==> src/rtl/bus_arbiter_if.sv <==
// Shared-bus arbitration signals between the requesting masters and the arbiter.
interface bus_arbiter_if #(
  parameter int unsigned NUM_MASTERS = 3,
  parameter int unsigned ID_W        = 2
);
  logic [NUM_MASTERS-1:0] req;
  logic                   ack;
  logic [NUM_MASTERS-1:0] grant;
  logic [ID_W-1:0]        gnt_id;
  logic                   busy;
  logic                   timeout_err;

  // Requester side: drives requests and the slave completion strobe.
  modport master (
    output req, ack,
    input  grant, gnt_id, busy, timeout_err
  );

  // Arbiter side: consumes requests, produces the grant.
  modport slave (
    input  req, ack,
    output grant, gnt_id, busy, timeout_err
  );
endinterface

==> src/rtl/bus_arbiter.sv <==
// Round-robin bus arbiter with grant hold, abort detection, watchdog and a
// single turnaround cycle between owners.
module bus_arbiter #(
  parameter int unsigned NUM_MASTERS = 3,
  parameter int unsigned TIMEOUT     = 16,
  parameter int unsigned ID_W        = 2
) (
  input  logic          clk,
  input  logic          rst,
  bus_arbiter_if.slave  bus
);

  localparam int unsigned WD_W = 8;

  typedef enum logic [1:0] {IDLE, BUSY, TURN} state_t;

  state_t                 state, state_n;
  logic [NUM_MASTERS-1:0] grant_q, grant_n;
  logic [ID_W-1:0]        gnt_id_q, gnt_id_n;
  logic [ID_W-1:0]        rr_ptr, rr_ptr_n;
  logic                   busy_q, busy_n;
  logic                   terr_q, terr_n;
  logic [WD_W-1:0]        wd_cnt, wd_cnt_n;

  logic [ID_W-1:0]        sel;
  logic                   found;
  int unsigned            cand;
  logic                   wd_hit;
  logic                   own_req;

  // Round-robin pick: first active request after the last owner, wrapping.
  always_comb begin
    sel   = '0;
    found = 1'b0;
    cand  = 0;
    for (int unsigned i = 1; i <= NUM_MASTERS; i++) begin
      cand = (32'(rr_ptr) + i) % NUM_MASTERS;
      if (!found && bus.req[cand[ID_W-1:0]]) begin
        sel   = cand[ID_W-1:0];
        found = 1'b1;
      end
    end
  end

  // Next-state and registered-output values.
  always_comb begin
    state_n  = state;
    grant_n  = grant_q;
    gnt_id_n = gnt_id_q;
    busy_n   = busy_q;
    rr_ptr_n = rr_ptr;
    wd_cnt_n = wd_cnt;
    terr_n   = 1'b0;
    own_req  = bus.req[gnt_id_q];
    wd_hit   = (TIMEOUT != 0) && (wd_cnt == WD_W'(TIMEOUT - 1));

    case (state)
      IDLE: begin
        grant_n = '0;
        busy_n  = 1'b0;
        if (found) begin
          grant_n  = NUM_MASTERS'(1) << sel;
          gnt_id_n = sel;
          busy_n   = 1'b1;
          wd_cnt_n = '0;
          state_n  = BUSY;
        end
      end
      BUSY: begin
        wd_cnt_n = wd_cnt + WD_W'(1);
        // Release priority: ack, then withdrawal, then watchdog.
        if (bus.ack || !own_req || wd_hit) begin
          grant_n  = '0;
          busy_n   = 1'b0;
          rr_ptr_n = gnt_id_q;
          wd_cnt_n = '0;
          terr_n   = !bus.ack && own_req && wd_hit;
          state_n  = TURN;
        end
      end
      TURN: begin
        grant_n = '0;
        busy_n  = 1'b0;
        state_n = IDLE;
      end
      default: begin
        grant_n = '0;
        busy_n  = 1'b0;
        state_n = IDLE;
      end
    endcase
  end

  // State and output registers with synchronous reset.
  always_ff @(posedge clk) begin
    if (rst) begin
      state    <= IDLE;
      grant_q  <= '0;
      gnt_id_q <= '0;
      busy_q   <= 1'b0;
      terr_q   <= 1'b0;
      wd_cnt   <= '0;
      rr_ptr   <= ID_W'(NUM_MASTERS - 1);
    end else begin
      state    <= state_n;
      grant_q  <= grant_n;
      gnt_id_q <= gnt_id_n;
      busy_q   <= busy_n;
      terr_q   <= terr_n;
      wd_cnt   <= wd_cnt_n;
      rr_ptr   <= rr_ptr_n;
    end
  end

  assign bus.grant       = grant_q;
  assign bus.gnt_id      = gnt_id_q;
  assign bus.busy        = busy_q;
  assign bus.timeout_err = terr_q;

endmodule
==> src/flat_wrapper.sv <==
// flat-port wrapper written by rule: the top's interface ports become plain ports
module bus_arbiter_flat 
#(
  parameter int unsigned NUM_MASTERS = 3,
  parameter int unsigned TIMEOUT     = 16,
  parameter int unsigned ID_W        = 2
)
  (clk, rst, bus_req, bus_ack, bus_grant, bus_gnt_id, bus_busy, bus_timeout_err);
  bus_arbiter_if #(.NUM_MASTERS(NUM_MASTERS), .ID_W(ID_W)) bus_i ();
  input  logic clk;
  input  logic rst;
  input wire logic [$bits(bus_i.req)-1:0] bus_req;
  input wire logic [$bits(bus_i.ack)-1:0] bus_ack;
  output wire logic [$bits(bus_i.grant)-1:0] bus_grant;
  output wire logic [$bits(bus_i.gnt_id)-1:0] bus_gnt_id;
  output wire logic [$bits(bus_i.busy)-1:0] bus_busy;
  output wire logic [$bits(bus_i.timeout_err)-1:0] bus_timeout_err;
  assign bus_i.req = bus_req;
  assign bus_i.ack = bus_ack;
  assign bus_grant = bus_i.grant;
  assign bus_gnt_id = bus_i.gnt_id;
  assign bus_busy = bus_i.busy;
  assign bus_timeout_err = bus_i.timeout_err;
  bus_arbiter #(.NUM_MASTERS(NUM_MASTERS), .TIMEOUT(TIMEOUT), .ID_W(ID_W)) u_core (.clk(clk), .rst(rst), .bus(bus_i));
endmodule
==> config.mk <==
export PLATFORM = ihp-sg13g2
export DESIGN_NAME = bus_arbiter_flat
export DESIGN_NICKNAME = d
export VERILOG_FILES = /design/src/rtl/bus_arbiter_if.sv /design/src/rtl/bus_arbiter.sv /design/src/flat_wrapper.sv
export SDC_FILE = /design/constraint.sdc
export NUM_CORES = 1
export LEC_CHECK = 0
export ABC_AREA = 0
export ABC_CLOCK_PERIOD_IN_PS = 1550
export BUFFER_PORTS_ARGS = -buffer_cell sg13g2_buf_2
export CORE_AREA = 20 20 83 86
export CTS_CLUSTER_DIAMETER = 100
export DETAILED_ROUTE_END_ITERATION = 7
export DIE_AREA = 0 0 103 106
export PLACE_DENSITY = 0.69
export SYNTH_ARGS = -nofsm -noshare
export SYNTH_HDL_FRONTEND = slang
export SYNTH_SLANG_ARGS = --single-unit
export TNS_END_PERCENT = 1
==> constraint.sdc <==
create_clock -name clk -period 1.55 [get_ports clk]
set_clock_uncertainty 0.15 [all_clocks]
set_input_delay 0.3875 -clock clk [delete_from_list [all_inputs] [get_ports clk]]
set_output_delay 0.3875 -clock clk [all_outputs]
set_load 0.01 [all_outputs]
* After elaboration in Yosys (flattened, before gate mapping) *
Index checks and enable logic that the tools add are counted.
Widths: inputs -> output; s select.

word-level totals
  ROM bits = 0
  memory bits (writable) = 0
  bits of input ports = 6
  memories kept = 0
  bits in latches = 0
  word-level logic and storage cells = 68
  bits in registers = 19
  output and inout bits = 7

cells by class
  mux-type cells = 26
  add/sub/neg operators = 4
  reduce and logical (&&, ||, !) cells = 17
  multiply operators = 0
  divide/modulo/power cells = 3
  shift operators = 1
  order comparisons = 4
  eq/ne operators = 4
  bitwise logic cells = 2

operator list
  operator               number
  $mod 32x2->32 const B  3
  $mux 8                 2
  $pmux 8 s2             1
  $lt 2x3->1 const B     4
  $mux 2                 5
  $mux 1                 9
  $add 8x1->8 const B    1
  $bmux 1 s2             4
  $eq 8x4->1 const B     1
  $reduce_and 2->1       4
  $add 2x2->3 const B    2
  $mux 3                 2
  $pmux 3 s2             1
  $logic_and 1x1->1      4
  $logic_not 1->1        4
  $ne 2x1->1 const B     2
  $pmux 2 s2             1
  $add 2x1->3 const B    1
  $reduce_or 3->1        1
  $shl 1x2->3 const A    1
  $eq 2x1->1 const B     1
  $logic_not 2->1        1
  $logic_or 1x1->1       2
  $not 1->1              2
  other kinds (2)        2

* Logic depth before layout (Yosys ltp) *
Gate-level depths: netlist of run 1.

  word-level depth = 14
  mapped depth = 7

* Worst setup path before layout of run 1 *
OpenSTA, ideal clock, no wires.

  kind = in2reg
  start = in bus_req[0]
  end = reg u_core.wd_cnt[1]
  buffers on the path = 1
  cell stages on the path = 6
  data arrival time = 0.989 ns
  setup time = 0.126 ns
  required time = 1.274 ns
  setup slack = 0.285 ns
  path through = mux2_2 > a22oi_1 > nor3_2 > buf_8 > nand3b_1 > a21oi_1

between the ends
  longest elaborated chain between the ends = 11

RTL lines
  item                          line                RTL
  start, declared               flat_wrapper.sv:12  input wire logic [$bits(bus_i.req)-1:0] bus_req;
  $bmux 1 s2                    bus_arbiter.sv:38   if (!found && bus.req[cand[ID_W-1:0]]) begin
  $mux 1 (not written as such)  bus_arbiter.sv:38
  $mux 1                        bus_arbiter.sv:38
  $logic_not 1->1               bus_arbiter.sv:38
  $logic_and 1x1->1             bus_arbiter.sv:38
  $mux 1                        bus_arbiter.sv:38
  $logic_not 1->1               bus_arbiter.sv:38
  $logic_and 1x1->1             bus_arbiter.sv:38
  $mux 1                        bus_arbiter.sv:38
  $ne 2x1->1 (no line)          --
  $reduce_and 2->1 (no line)    --
  end signal, assigned          bus_arbiter.sv:110  wd_cnt <= wd_cnt_n;
  end, declared                 bus_arbiter.sv:23   logic [WD_W-1:0] wd_cnt, wd_cnt_n;

Several ways; a longest one is shown, not always the timed one. The select of a mux whose other input is x is not followed.
A chain may end at the register's enable or synchronous reset.

* Final worst setup path of run 1 *
  start = reg u_core.wd_cnt[0]
  end = reg u_core.wd_cnt[1]

between the ends
  longest elaborated chain between the ends = 4

RTL lines
  item                                                 line               RTL
  branches (longest 2 deep; another with $add 8x1->8)  --
  $mux 8 *                                             bus_arbiter.sv:72  if (bus.ack || !own_req || wd_hit) begin
  $pmux 8 s2 *                                         bus_arbiter.sv:57  case (state)

Every way passes the cells marked *.

==> impl_metrics.env, run 1 <==
export IMPL_clkPwrFrac_pct=18.0
export IMPL_die_w_um=103
export IMPL_gp_congestion=0.490
export IMPL_avgSynthCellArea_um2=15.4
export IMPL_layout_drive_gt1_share_pct=13.2
export IMPL_drt_iter0_drc=83
export IMPL_numCtsBuffers=5
export IMPL_area_delta_synth_final_pct=14.8
export IMPL_die_y_um=106
export IMPL_cts_root_buffer="buf_2"
export IMPL_drv_fanout=0
export IMPL_htreeDepth=2
export IMPL_diodes=0
export IMPL_dr_wl_metal4_um=79
export IMPL_seqPwrFrac_pct=72.9
export IMPL_cts_buffer_depth=2
export IMPL_cts_resized_gates=0
export IMPL_maxSlewHeadroom_pct=92.6
export IMPL_syn_area_um2=1880
export IMPL_yosysMostFrequentCell="dfrbpq_1"
export IMPL_critPathKind="flop to flop"
export IMPL_use_metal4_pct=0
export IMPL_endpoint_kind="flop"
export IMPL_setup_viol=0
export IMPL_power_internal_uw=781
export IMPL_yosys_area_top_type="dfrbpq_1"
export IMPL_dp_hpwl_mm=2.42
export IMPL_arrival_ps=1240
export IMPL_vias=897
export IMPL_outcome="finished, final reports clean"
export IMPL_die_area_um2=10900
export IMPL_core_area_um2=3770
export IMPL_grt_util_metal2_pct=12.5
export IMPL_finalPower_uw=948
export IMPL_rsz0062_at_grt="no"
export IMPL_hold_violations=0
export IMPL_synth_commonest_cells="19 x dfrbpq_1, 18 x a21oi_1, 16 x nand2_1"
export IMPL_wl_metal2_mm=1.78
export IMPL_routed_wirelength_mm=3.10
export IMPL_drc=0
export IMPL_synth_distinct_cells=25
export IMPL_fill_cells=224
export IMPL_synth_top_area_share_pct=49.5
export IMPL_cts_sinks=19
export IMPL_grt_usage_pct=4.43
export IMPL_n_tap_cell=0
export IMPL_grt_max_degree=9
export IMPL_grtUsagemetal3_pct=6.22
export IMPL_crit_required_ps=1460
export IMPL_start_util_pct=49.8
export IMPL_power_switching_share_pct=17.6
export IMPL_ys_ff_latch=19
export IMPL_top_usage_layer="Metal2"
export IMPL_dr_wl_metal3_mm=1.24
export IMPL_crit_fanout=8
export IMPL_vias_per_cell=5.64
export IMPL_finalSetupTns_ps=0
export IMPL_tightest_slew_ps=185
export IMPL_antenna_found_initial=0
export IMPL_power_frac_comb_pct=9.1
export IMPL_grt_overflow_total=0
export IMPL_cts_hold_buffers=0
export IMPL_min_path_type="flop to flop"
export IMPL_setup_slack_ps=225
export IMPL_clkTransAtPathRegs_ps=50
export IMPL_drtAntennaViolNets=0
export IMPL_rows=16
export IMPL_grt_pass1_vias=888
export IMPL_yosysWarnings=1
export IMPL_grt_first_pass_wirelength_mm=5.18
export IMPL_min_period_ps=1320
export IMPL_maxSlewViolCount=0
export IMPL_switchingPower_uw=167
export IMPL_start_kind="flop"
export IMPL_drv_cap=0
export IMPL_detail_route_wl_per_cell_um=19.5
export IMPL_io_pins=13
export IMPL_fin_crit_sh_pct=85.5
export IMPL_cts_tree="done"
export IMPL_ys_seq_area_share_pct=49.5
export IMPL_nNetsFinal=166
export IMPL_p_per_area_nw_per_um2=440
export IMPL_power_leakage_uw=0.105
export IMPL_port_buffers=12
export IMPL_pre_cts_ws_ps=69.5
export IMPL_cts_setup_buffers=0
export IMPL_timing_fmax_mhz=755
export IMPL_clk_latency_ps=190
export IMPL_drt_pass1_iterations=4
export IMPL_synthCells=122
export IMPL_synth_flop_cell="dfrbpq_1"
export IMPL_synthTopCellsByArea="dfrbpq_1 50%, a21oi_1 8.7%, nand2_1 6.2%"
export IMPL_peakVddDrop_v=0.00691
## logic make-up after synthesis
kind of cell / after synthesis / synth area share (%)
simple gates: 60 / 28.5
other cells: 1 / 0.386
buf+inv: 10 / 4.44
mux: 2 / 2.12
compound gates: 30 / 15.1
flops: 19 / 49.5
## final timing paths
path                         endpoint                 from  cells past startpoint  slack, ps
setup / recovery     u_core.wd_cnt[1]     u_core.wd_cnt[0]                      6        230
hold / removal    u_core.bus.grant[0]  u_core.bus.grant[0]                      2        150
setup reg to reg     u_core.wd_cnt[1]     u_core.wd_cnt[0]                      6        230
hold reg to reg   u_core.bus.grant[0]  u_core.bus.grant[0]                      2        150
## per-layer routing
layer / vias up / share of wire, %
Metal5: - / 0
Metal4: 0 / 2.6
Metal3: 11 / 40
Metal2: 399 / 57
Metal1: 487 / -
## flip-flops by register name, summed over array words and instances (netlist names)
signal / flops
u_core.bus.busy: 1
u_core.bus.gnt_id: 2
u_core.bus.grant: 3
u_core.bus.timeout_err: 1
u_core.rr_ptr: 2
u_core.state: 2
u_core.wd_cnt: 8
## placed cells by master, fill, tap and decap left out, drive strengths merged
master  instances
buf            23
dfrbpq         19
tiehi          19
a21oi          19
nand2          16
o21ai           8
nor2            7
and2            6
inv             6
nand3           6
nor2b           5
nand2b          5
nor4            4
or2             3
a22oi           3
nor3            3
mux2            2
nand3b          2
and4            1
nand4           1
and3            1
## power by group through the flow
stage                     combinational, uW  sequential (uW)  clock [uW]
after floorplan                        57.9              701           0
after global placement                 83.6              702           0
after detailed placement               85.1              703           0
after CTS                              85.5              691         180
after global routing                   96.3              692         199
final                                  86.2              692         171
## cell type report
| class | instances | area (um^2) | share of cell area, % |
|---|---|---|---|
| clock inverter | 1 | 5.44 | 0.252 |
| multi-input combinational | 92 | 858 | 39.8 |
| inverter | 5 | 27.2 | 1.26 |
| sequential | 19 | 931 | 43.1 |
| tie | 19 | 138 | 6.39 |
| clock buffer | 5 | 45.4 | 2.10 |
| timing repair buffer | 18 | 152 | 7.06 |
## critical path, cell delays in order (launching register included)
cell and delay (ps):
dfrbpq_1 250, and4_1 280, and2_1 150, nor3_2 40, buf_1 140, a22oi_1 110
a21oi_1 80
## through the flow
stage	cell area (um^2)	hold slack [ps]	utilization (%)	instances
after global routing	2160	168	57.2	159
after detailed placement	2110	135	55.8	153
after floorplan	2010	141	-	140
final	2160	148	57.2	159
after CTS	2160	151	57.2	159
after global placement	2110	136	55.8	153
Power figures use the tool's default switching activity.
==> run 2, diff against run 1 <==
Settings changed: BUFFER_PORTS_ARGS -buffer_cell sg13g2_buf_2 to not set, DONT_BUFFER_PORTS set to 1, PLACE_DENSITY 0.69 to 0.65.
==> run 2 against run 1 <==
Count of clock-buffer cells in the layout unchanged. Sequential power up 0.6%. Die area unchanged. Register-to-register slack worse by 50 ps. Utilization down 3.6 points. Hold slack worse by 61 ps. Cell count down 10%. Sequential cell count unchanged. Highest routed layer unchanged.
==> impl_metrics.env, run 2 (synthesis results as in run 1) <==
export IMPL_fin_crit_sh_pct=88.4
export IMPL_grt_overflow_total=0
export IMPL_maxSlewHeadroom_pct=92.3
export IMPL_final_cells=143
export IMPL_vias_per_cell=5.74
export IMPL_power_frac_comb_pct=6.8
export IMPL_gp_congestion=0.506
export IMPL_cp_common_cell="a22oi_1"
export IMPL_dp_hpwl_mm=2.35
export IMPL_crit_path_top_delay_cell="dfrbpq_1"
export IMPL_endpoint_kind="flop"
export IMPL_die_w_um=103
export IMPL_arrival_ps=1300
export IMPL_cts_hold_buffers=0
export IMPL_io_pins=13
export IMPL_finalSetupTns_ps=0
export IMPL_power_leakage_uw=0.115
export IMPL_diodes=0
export IMPL_ff2ff_path_depth=6
export IMPL_outcome="finished, final reports clean"
export IMPL_die_area_um2=10900
export IMPL_rrSetupSlack_ps=180
export IMPL_timing_fmax_mhz=730
export IMPL_start_util_pct=49.8
export IMPL_hold_start="rst"
export IMPL_tightest_slew_ps=193
export IMPL_grt_max_degree=18
export IMPL_place_area_um2=1970
export IMPL_numCtsBuffers=5
export IMPL_antenna_found_initial=0
export IMPL_rows=16
export IMPL_regMostFlops="u_core.wd_cnt"
export IMPL_layout_drive_gt1_share_pct=7.69
export IMPL_hold_violations=0
export IMPL_area_delta_synth_final_pct=7.63
export IMPL_drc=0
export IMPL_drtAntennaViolNets=0
export IMPL_whs_path_depth=1
export IMPL_layout_common_cells="19 x dfrbpq_1, 19 x tiehi, 18 x a21oi_1"
export IMPL_clkTransAtPathRegs_ps=50
export IMPL_core_area_um2=3770
export IMPL_largest_reg_flops=8
export IMPL_cts_sinks=19
export IMPL_critPathKind="flop to flop"
export IMPL_min_path_type="input port to flop"
export IMPL_drt_pass1_iterations=4
export IMPL_dp_cells=137
export IMPL_drv_cap=0
export IMPL_finalPower_uw=928
export IMPL_worstReg2RegEnd="u_core.wd_cnt[1]"
export IMPL_start_kind="flop"
export IMPL_clk_latency_ps=200
export IMPL_cts_setup_buffers=0
export IMPL_peakVddDrop_v=0.00586
export IMPL_port_buffers=0
export IMPL_crit_fanout=7
export IMPL_cts_resized_gates=0
export IMPL_nNetsFinal=150
export IMPL_final_area_um2=2020
export IMPL_crit_required_ps=1480
export IMPL_detail_route_wl_per_cell_um=21.1
export IMPL_grt_pass1_vias=811
export IMPL_setup_viol=0
export IMPL_min_period_ps=1370
export IMPL_holdPathEnd="u_core.wd_cnt[5]"
export IMPL_power_switching_share_pct=16.7
export IMPL_grt_usage_pct=4.31
export IMPL_n_tap_cell=0
export IMPL_drt_iter0_drc=45
export IMPL_switchingPower_uw=155
export IMPL_cts_root_buffer="buf_2"
export IMPL_die_y_um=106
export IMPL_routed_wirelength_mm=3.02
export IMPL_drv_fanout=0
export IMPL_htreeDepth=2
export IMPL_seqPwrFrac_pct=75.0
export IMPL_max_stage_delay_ps=280
export IMPL_clkPwrFrac_pct=18.2
export IMPL_power_internal_uw=772
export IMPL_hold_worst_slack_ps=86.7
export IMPL_cts_buffer_depth=2
export IMPL_p_per_area_nw_per_um2=459
export IMPL_grt_first_pass_wirelength_mm=4.94
export IMPL_maxSlewViolCount=0
export IMPL_vias=821
export IMPL_path_cells="mux2_2 > a22oi_1 > nor3_2 > buf_2 > a22oi_1 > a21oi_1"
export IMPL_reg2reg_from="u_core.bus.gnt_id[0]"
export IMPL_rsz0062_at_grt="no"
export IMPL_cts_tree="done"
==> run 2: cell types whose count changed in the layout (fill, tap and decap cells not counted) <==
cell	before	now
buf_1	6	0
buf_2	17	7
==> run 2: metal layers <==
layer / GRT usage (%) / routed length (um) / vias up
Metal1: - / - / 457
Metal5: 0 / 0 / -
Metal2: 11.9 / 1790 / 354
Metal3: 6.19 / 1200 / 10
Metal4: 0 / 30 / 0
==> run 2: worst max-delay path by stage <==
stage,startpoint,end,depth (start not counted)
2_1_floorplan,bus_req[0],u_core.wd_cnt[1],6
3_3_place_gp,bus_req[0],u_core.bus.grant[1],6
3_5_place_dp,bus_req[0],u_core.wd_cnt[1],6
4_1_cts,u_core.bus.gnt_id[0],u_core.wd_cnt[1],6
5_1_grt,u_core.bus.gnt_id[0],u_core.bus.grant[1],6
6_report,u_core.bus.gnt_id[0],u_core.wd_cnt[1],6
==> run 2: final cells by class <==
class	count	area, um^2
Clock inverter	1	5.44
Clock buffer	5	45.4
Timing Repair Buffer	2	18.1
Multi-Input combinational cell	92	858
Fill cell	222	1750
Sequential cell	19	931
Tie cell	19	138
Inverter	5	27.2
==> run 2: through the flow <==
| stage | utilization, % | worst slack (ps) |
|---|---|---|
| after floorplan | - | 285 |
| after global placement | 52.3 | 169 |
| after detailed placement | 52.3 | 140 |
| after CTS | 53.6 | 169 |
| after global routing | 53.6 | 67.2 |
| final | 53.6 | 180 |
==> run 2: power groups by stage <==
stage               clock, uW  sequential, uW  combinational, uW
detailed placement          0             707               62.3
CTS                       177             696               62.5
floorplan                   0             701               57.9
global route              195             697               71.4
finish                    169             696               63.1
global placement            0             707               61.3
==> run 2: critical path, delay by kind of cell, from the launching register on <==
family / cells / cell delay (ps)
AO/OA/AOI/OAI: 3 / 280
multiplexers: 1 / 160
buffers and inverters: 1 / 170
AND/OR/NAND/NOR: 1 / 210
flip-flops: 1 / 280
==> run 3, diff against run 2 <==
Settings changed: ABC_CLOCK_PERIOD_IN_PS 1550 to not set, PLACE_DENSITY 0.65 to 0.68.
Clock period 1.55 ns to 1.1 ns, I/O delays scaled along.
==> run 3 against run 2 <==
The run now ends with hold timing, setup timing unresolved. Register-to-register slack lost 230 ps. Sequential share of layout area fell by 5.7 points. Count of clock-buffer cells in the layout grew 2. Utilization grew 8.2 points. Wire length grew 15%. Sequential power is 41% higher. Largest cell class unchanged. Highest routed layer unchanged. Global-route usage is 0.53 points higher. Total power increased by 47%. Non-clock buffer count increased by 29. First-iteration DRC count increased by 29%.
==> impl_metrics.env, run 3 (synthesis results as in run 1) <==
export IMPL_port_buffers=0
export IMPL_arrival_ps=1070
export IMPL_largest_reg_flops=8
export IMPL_setup_slack_ps=-46.1
export IMPL_maxSlewHeadroom_pct=92.6
export IMPL_gp_congestion=0.487
export IMPL_area_delta_synth_final_pct=24.1
export IMPL_timing_fmax_mhz=873
export IMPL_wl_metal2_mm=1.99
export IMPL_regMostFlops="u_core.wd_cnt"
export IMPL_rsz0062_at_grt="yes"
export IMPL_crit_fanout=8
export IMPL_drt_pass1_iterations=4
export IMPL_cts_sinks=19
export IMPL_tightest_slew_ps=186
export IMPL_drtAntennaViolNets=0
export IMPL_cts_buffer_depth=2
export IMPL_grt_max_degree=18
export IMPL_dr_wl_metal3_mm=1.37
export IMPL_power_leakage_uw=0.0959
export IMPL_n_tap_cell=0
export IMPL_crit_required_ps=1020
export IMPL_numCtsBuffers=5
export IMPL_violations="hold timing, setup timing"
export IMPL_die_area_um2=10900
export IMPL_rrSetupSlack_ps=-50
export IMPL_maxSlewViolCount=0
export IMPL_grt_usage_pct=4.84
export IMPL_outcome="finished, violations left"
export IMPL_multi_input_area_um2=929
export IMPL_critPathKind="flop to flop"
export IMPL_htreeDepth=2
export IMPL_crit_path_top_delay_cell="and4_2"
export IMPL_p_per_area_nw_per_um2=584
export IMPL_setup_viol=7
export IMPL_grt_overflow_total=0
export IMPL_drv_cap=0
export IMPL_antenna_found_initial=0
export IMPL_start_util_pct=49.8
export IMPL_hold_worst_slack_ps=-27.9
export IMPL_grt_pass1_vias=969
export IMPL_cts_root_buffer="buf_2"
export IMPL_max_stage_delay_ps=240
export IMPL_post_route_util_pct=61.8
export IMPL_layout_common_cells="28 x buf_1, 19 x tiehi, 17 x a21oi_1"
export IMPL_peakVddDrop_v=0.00630
export IMPL_fin_crit_sh_pct=104
export IMPL_drc=0
export IMPL_pre_cts_ws_ps=-66.0
export IMPL_path_cells="and4_2 > buf_1 > nand2_2 > nor4_2 > o21ai_1 > a21oi_1"
export IMPL_seqCellArea_um2=940
export IMPL_grt_first_pass_wirelength_mm=5.78
export IMPL_vias=951
export IMPL_layout_drive_gt1_share_pct=17.2
export IMPL_critPathTopFamily="simple AND/OR/NAND/NOR gates"
export IMPL_min_path_type="input port to flop"
export IMPL_rows=16
export IMPL_start_kind="flop"
export IMPL_diodes=0
export IMPL_clk_latency_ps=190
export IMPL_drt_iter0_drc=58
export IMPL_drv_fanout=0
export IMPL_clkTransAtPathRegs_ps=70
export IMPL_cts_tree="done"
export IMPL_core_area_um2=3770
export IMPL_die_y_um=106
export IMPL_nNetsFinal=179
export IMPL_detail_route_wl_per_cell_um=20.1
export IMPL_io_pins=13
export IMPL_layout_commonest_cell="buf_1"
export IMPL_min_period_ps=1150
export IMPL_dr_wl_metal4_um=131
export IMPL_fill_cells=214
export IMPL_die_w_um=103
export IMPL_endpoint_kind="flop"
export IMPL_path_buf_inv=1
export IMPL_dp_hpwl_mm=2.65
export IMPL_routed_wirelength_mm=3.49
export IMPL_vias_per_cell=5.47
export IMPL_hold_violations=16
[run 3: changes by cell type in the layout (fill, tap and decap cells not counted), moves of 2 or more]
cell,delta
dfrbpq_2,+5
buf_1,+28
nor4_1,-4
nand2_1,-2
buf_2,+3
nand2_2,+2
nor4_2,+4
dfrbpq_1,-5
[run 3: worst reg2reg max path: stages (launching register included)]
cell	delay, ps
dfrbpq_1	200
and4_2	240
buf_1	100
nand2_2	80
nor4_2	110
o21ai_1	80
a21oi_1	70
[run 3: final cells by class]
class                           instances  area share [%]
Clock inverter                          1           0.233
Multi-Input combinational cell         92            39.8
Sequential cell                        19            40.3
Tie cell                               19            5.91
Clock buffer                            7            2.57
Inverter                                5            1.17
Timing Repair Buffer                   31            10.0
[run 3: metrics by stage]
step,area (um^2),std cells,total power [uW],hold slack [ps],setup TNS [ps]
floorplan,2030,140,1070,141,-28.4
global placement,2150,161,1100,166,-280
detailed placement,2150,161,1100,169,-514
CTS,2320,174,1370,-29.1,-177
global route,2330,174,1410,-47.7,-1210
finish,2330,174,1360,-27.9,-118
[run 3: worst paths after layout]
kind                             from  depth (start not counted)             endpoint
setup / recovery     u_core.wd_cnt[3]                          6     u_core.wd_cnt[6]
hold / removal                    rst                          1  u_core.bus.grant[0]
setup reg to reg     u_core.wd_cnt[3]                          6     u_core.wd_cnt[6]
hold reg to reg   u_core.bus.grant[0]                          2  u_core.bus.grant[0]
[run 3: layer usage]
metal	GRT usage, %	part of all wire, %	vias up
Metal2	13.1	57	410
Metal4	0	3.8	0
Metal1	-	-	522
Metal3	7.18	39	19
Metal5	0	0	-
[run 3: repair_timing]
| action | 4_1_cts | 5_1_grt |
|---|---|---|
| setup endpoints to repair | 15 | 17 |
| hold endpoints to repair | 16 | 16 |
| setup buffers | 5 | 0 |
| resized for setup | 13 | 3 |
| pin swaps | 8 | 7 |
[run 3: report_power, final]
group          internal [uW]  total, uW  switching [uW]
Clock                    113        264             151
Combinational           52.4        120            67.6
Sequential               962        978            16.0
Total                   1130       1360             234
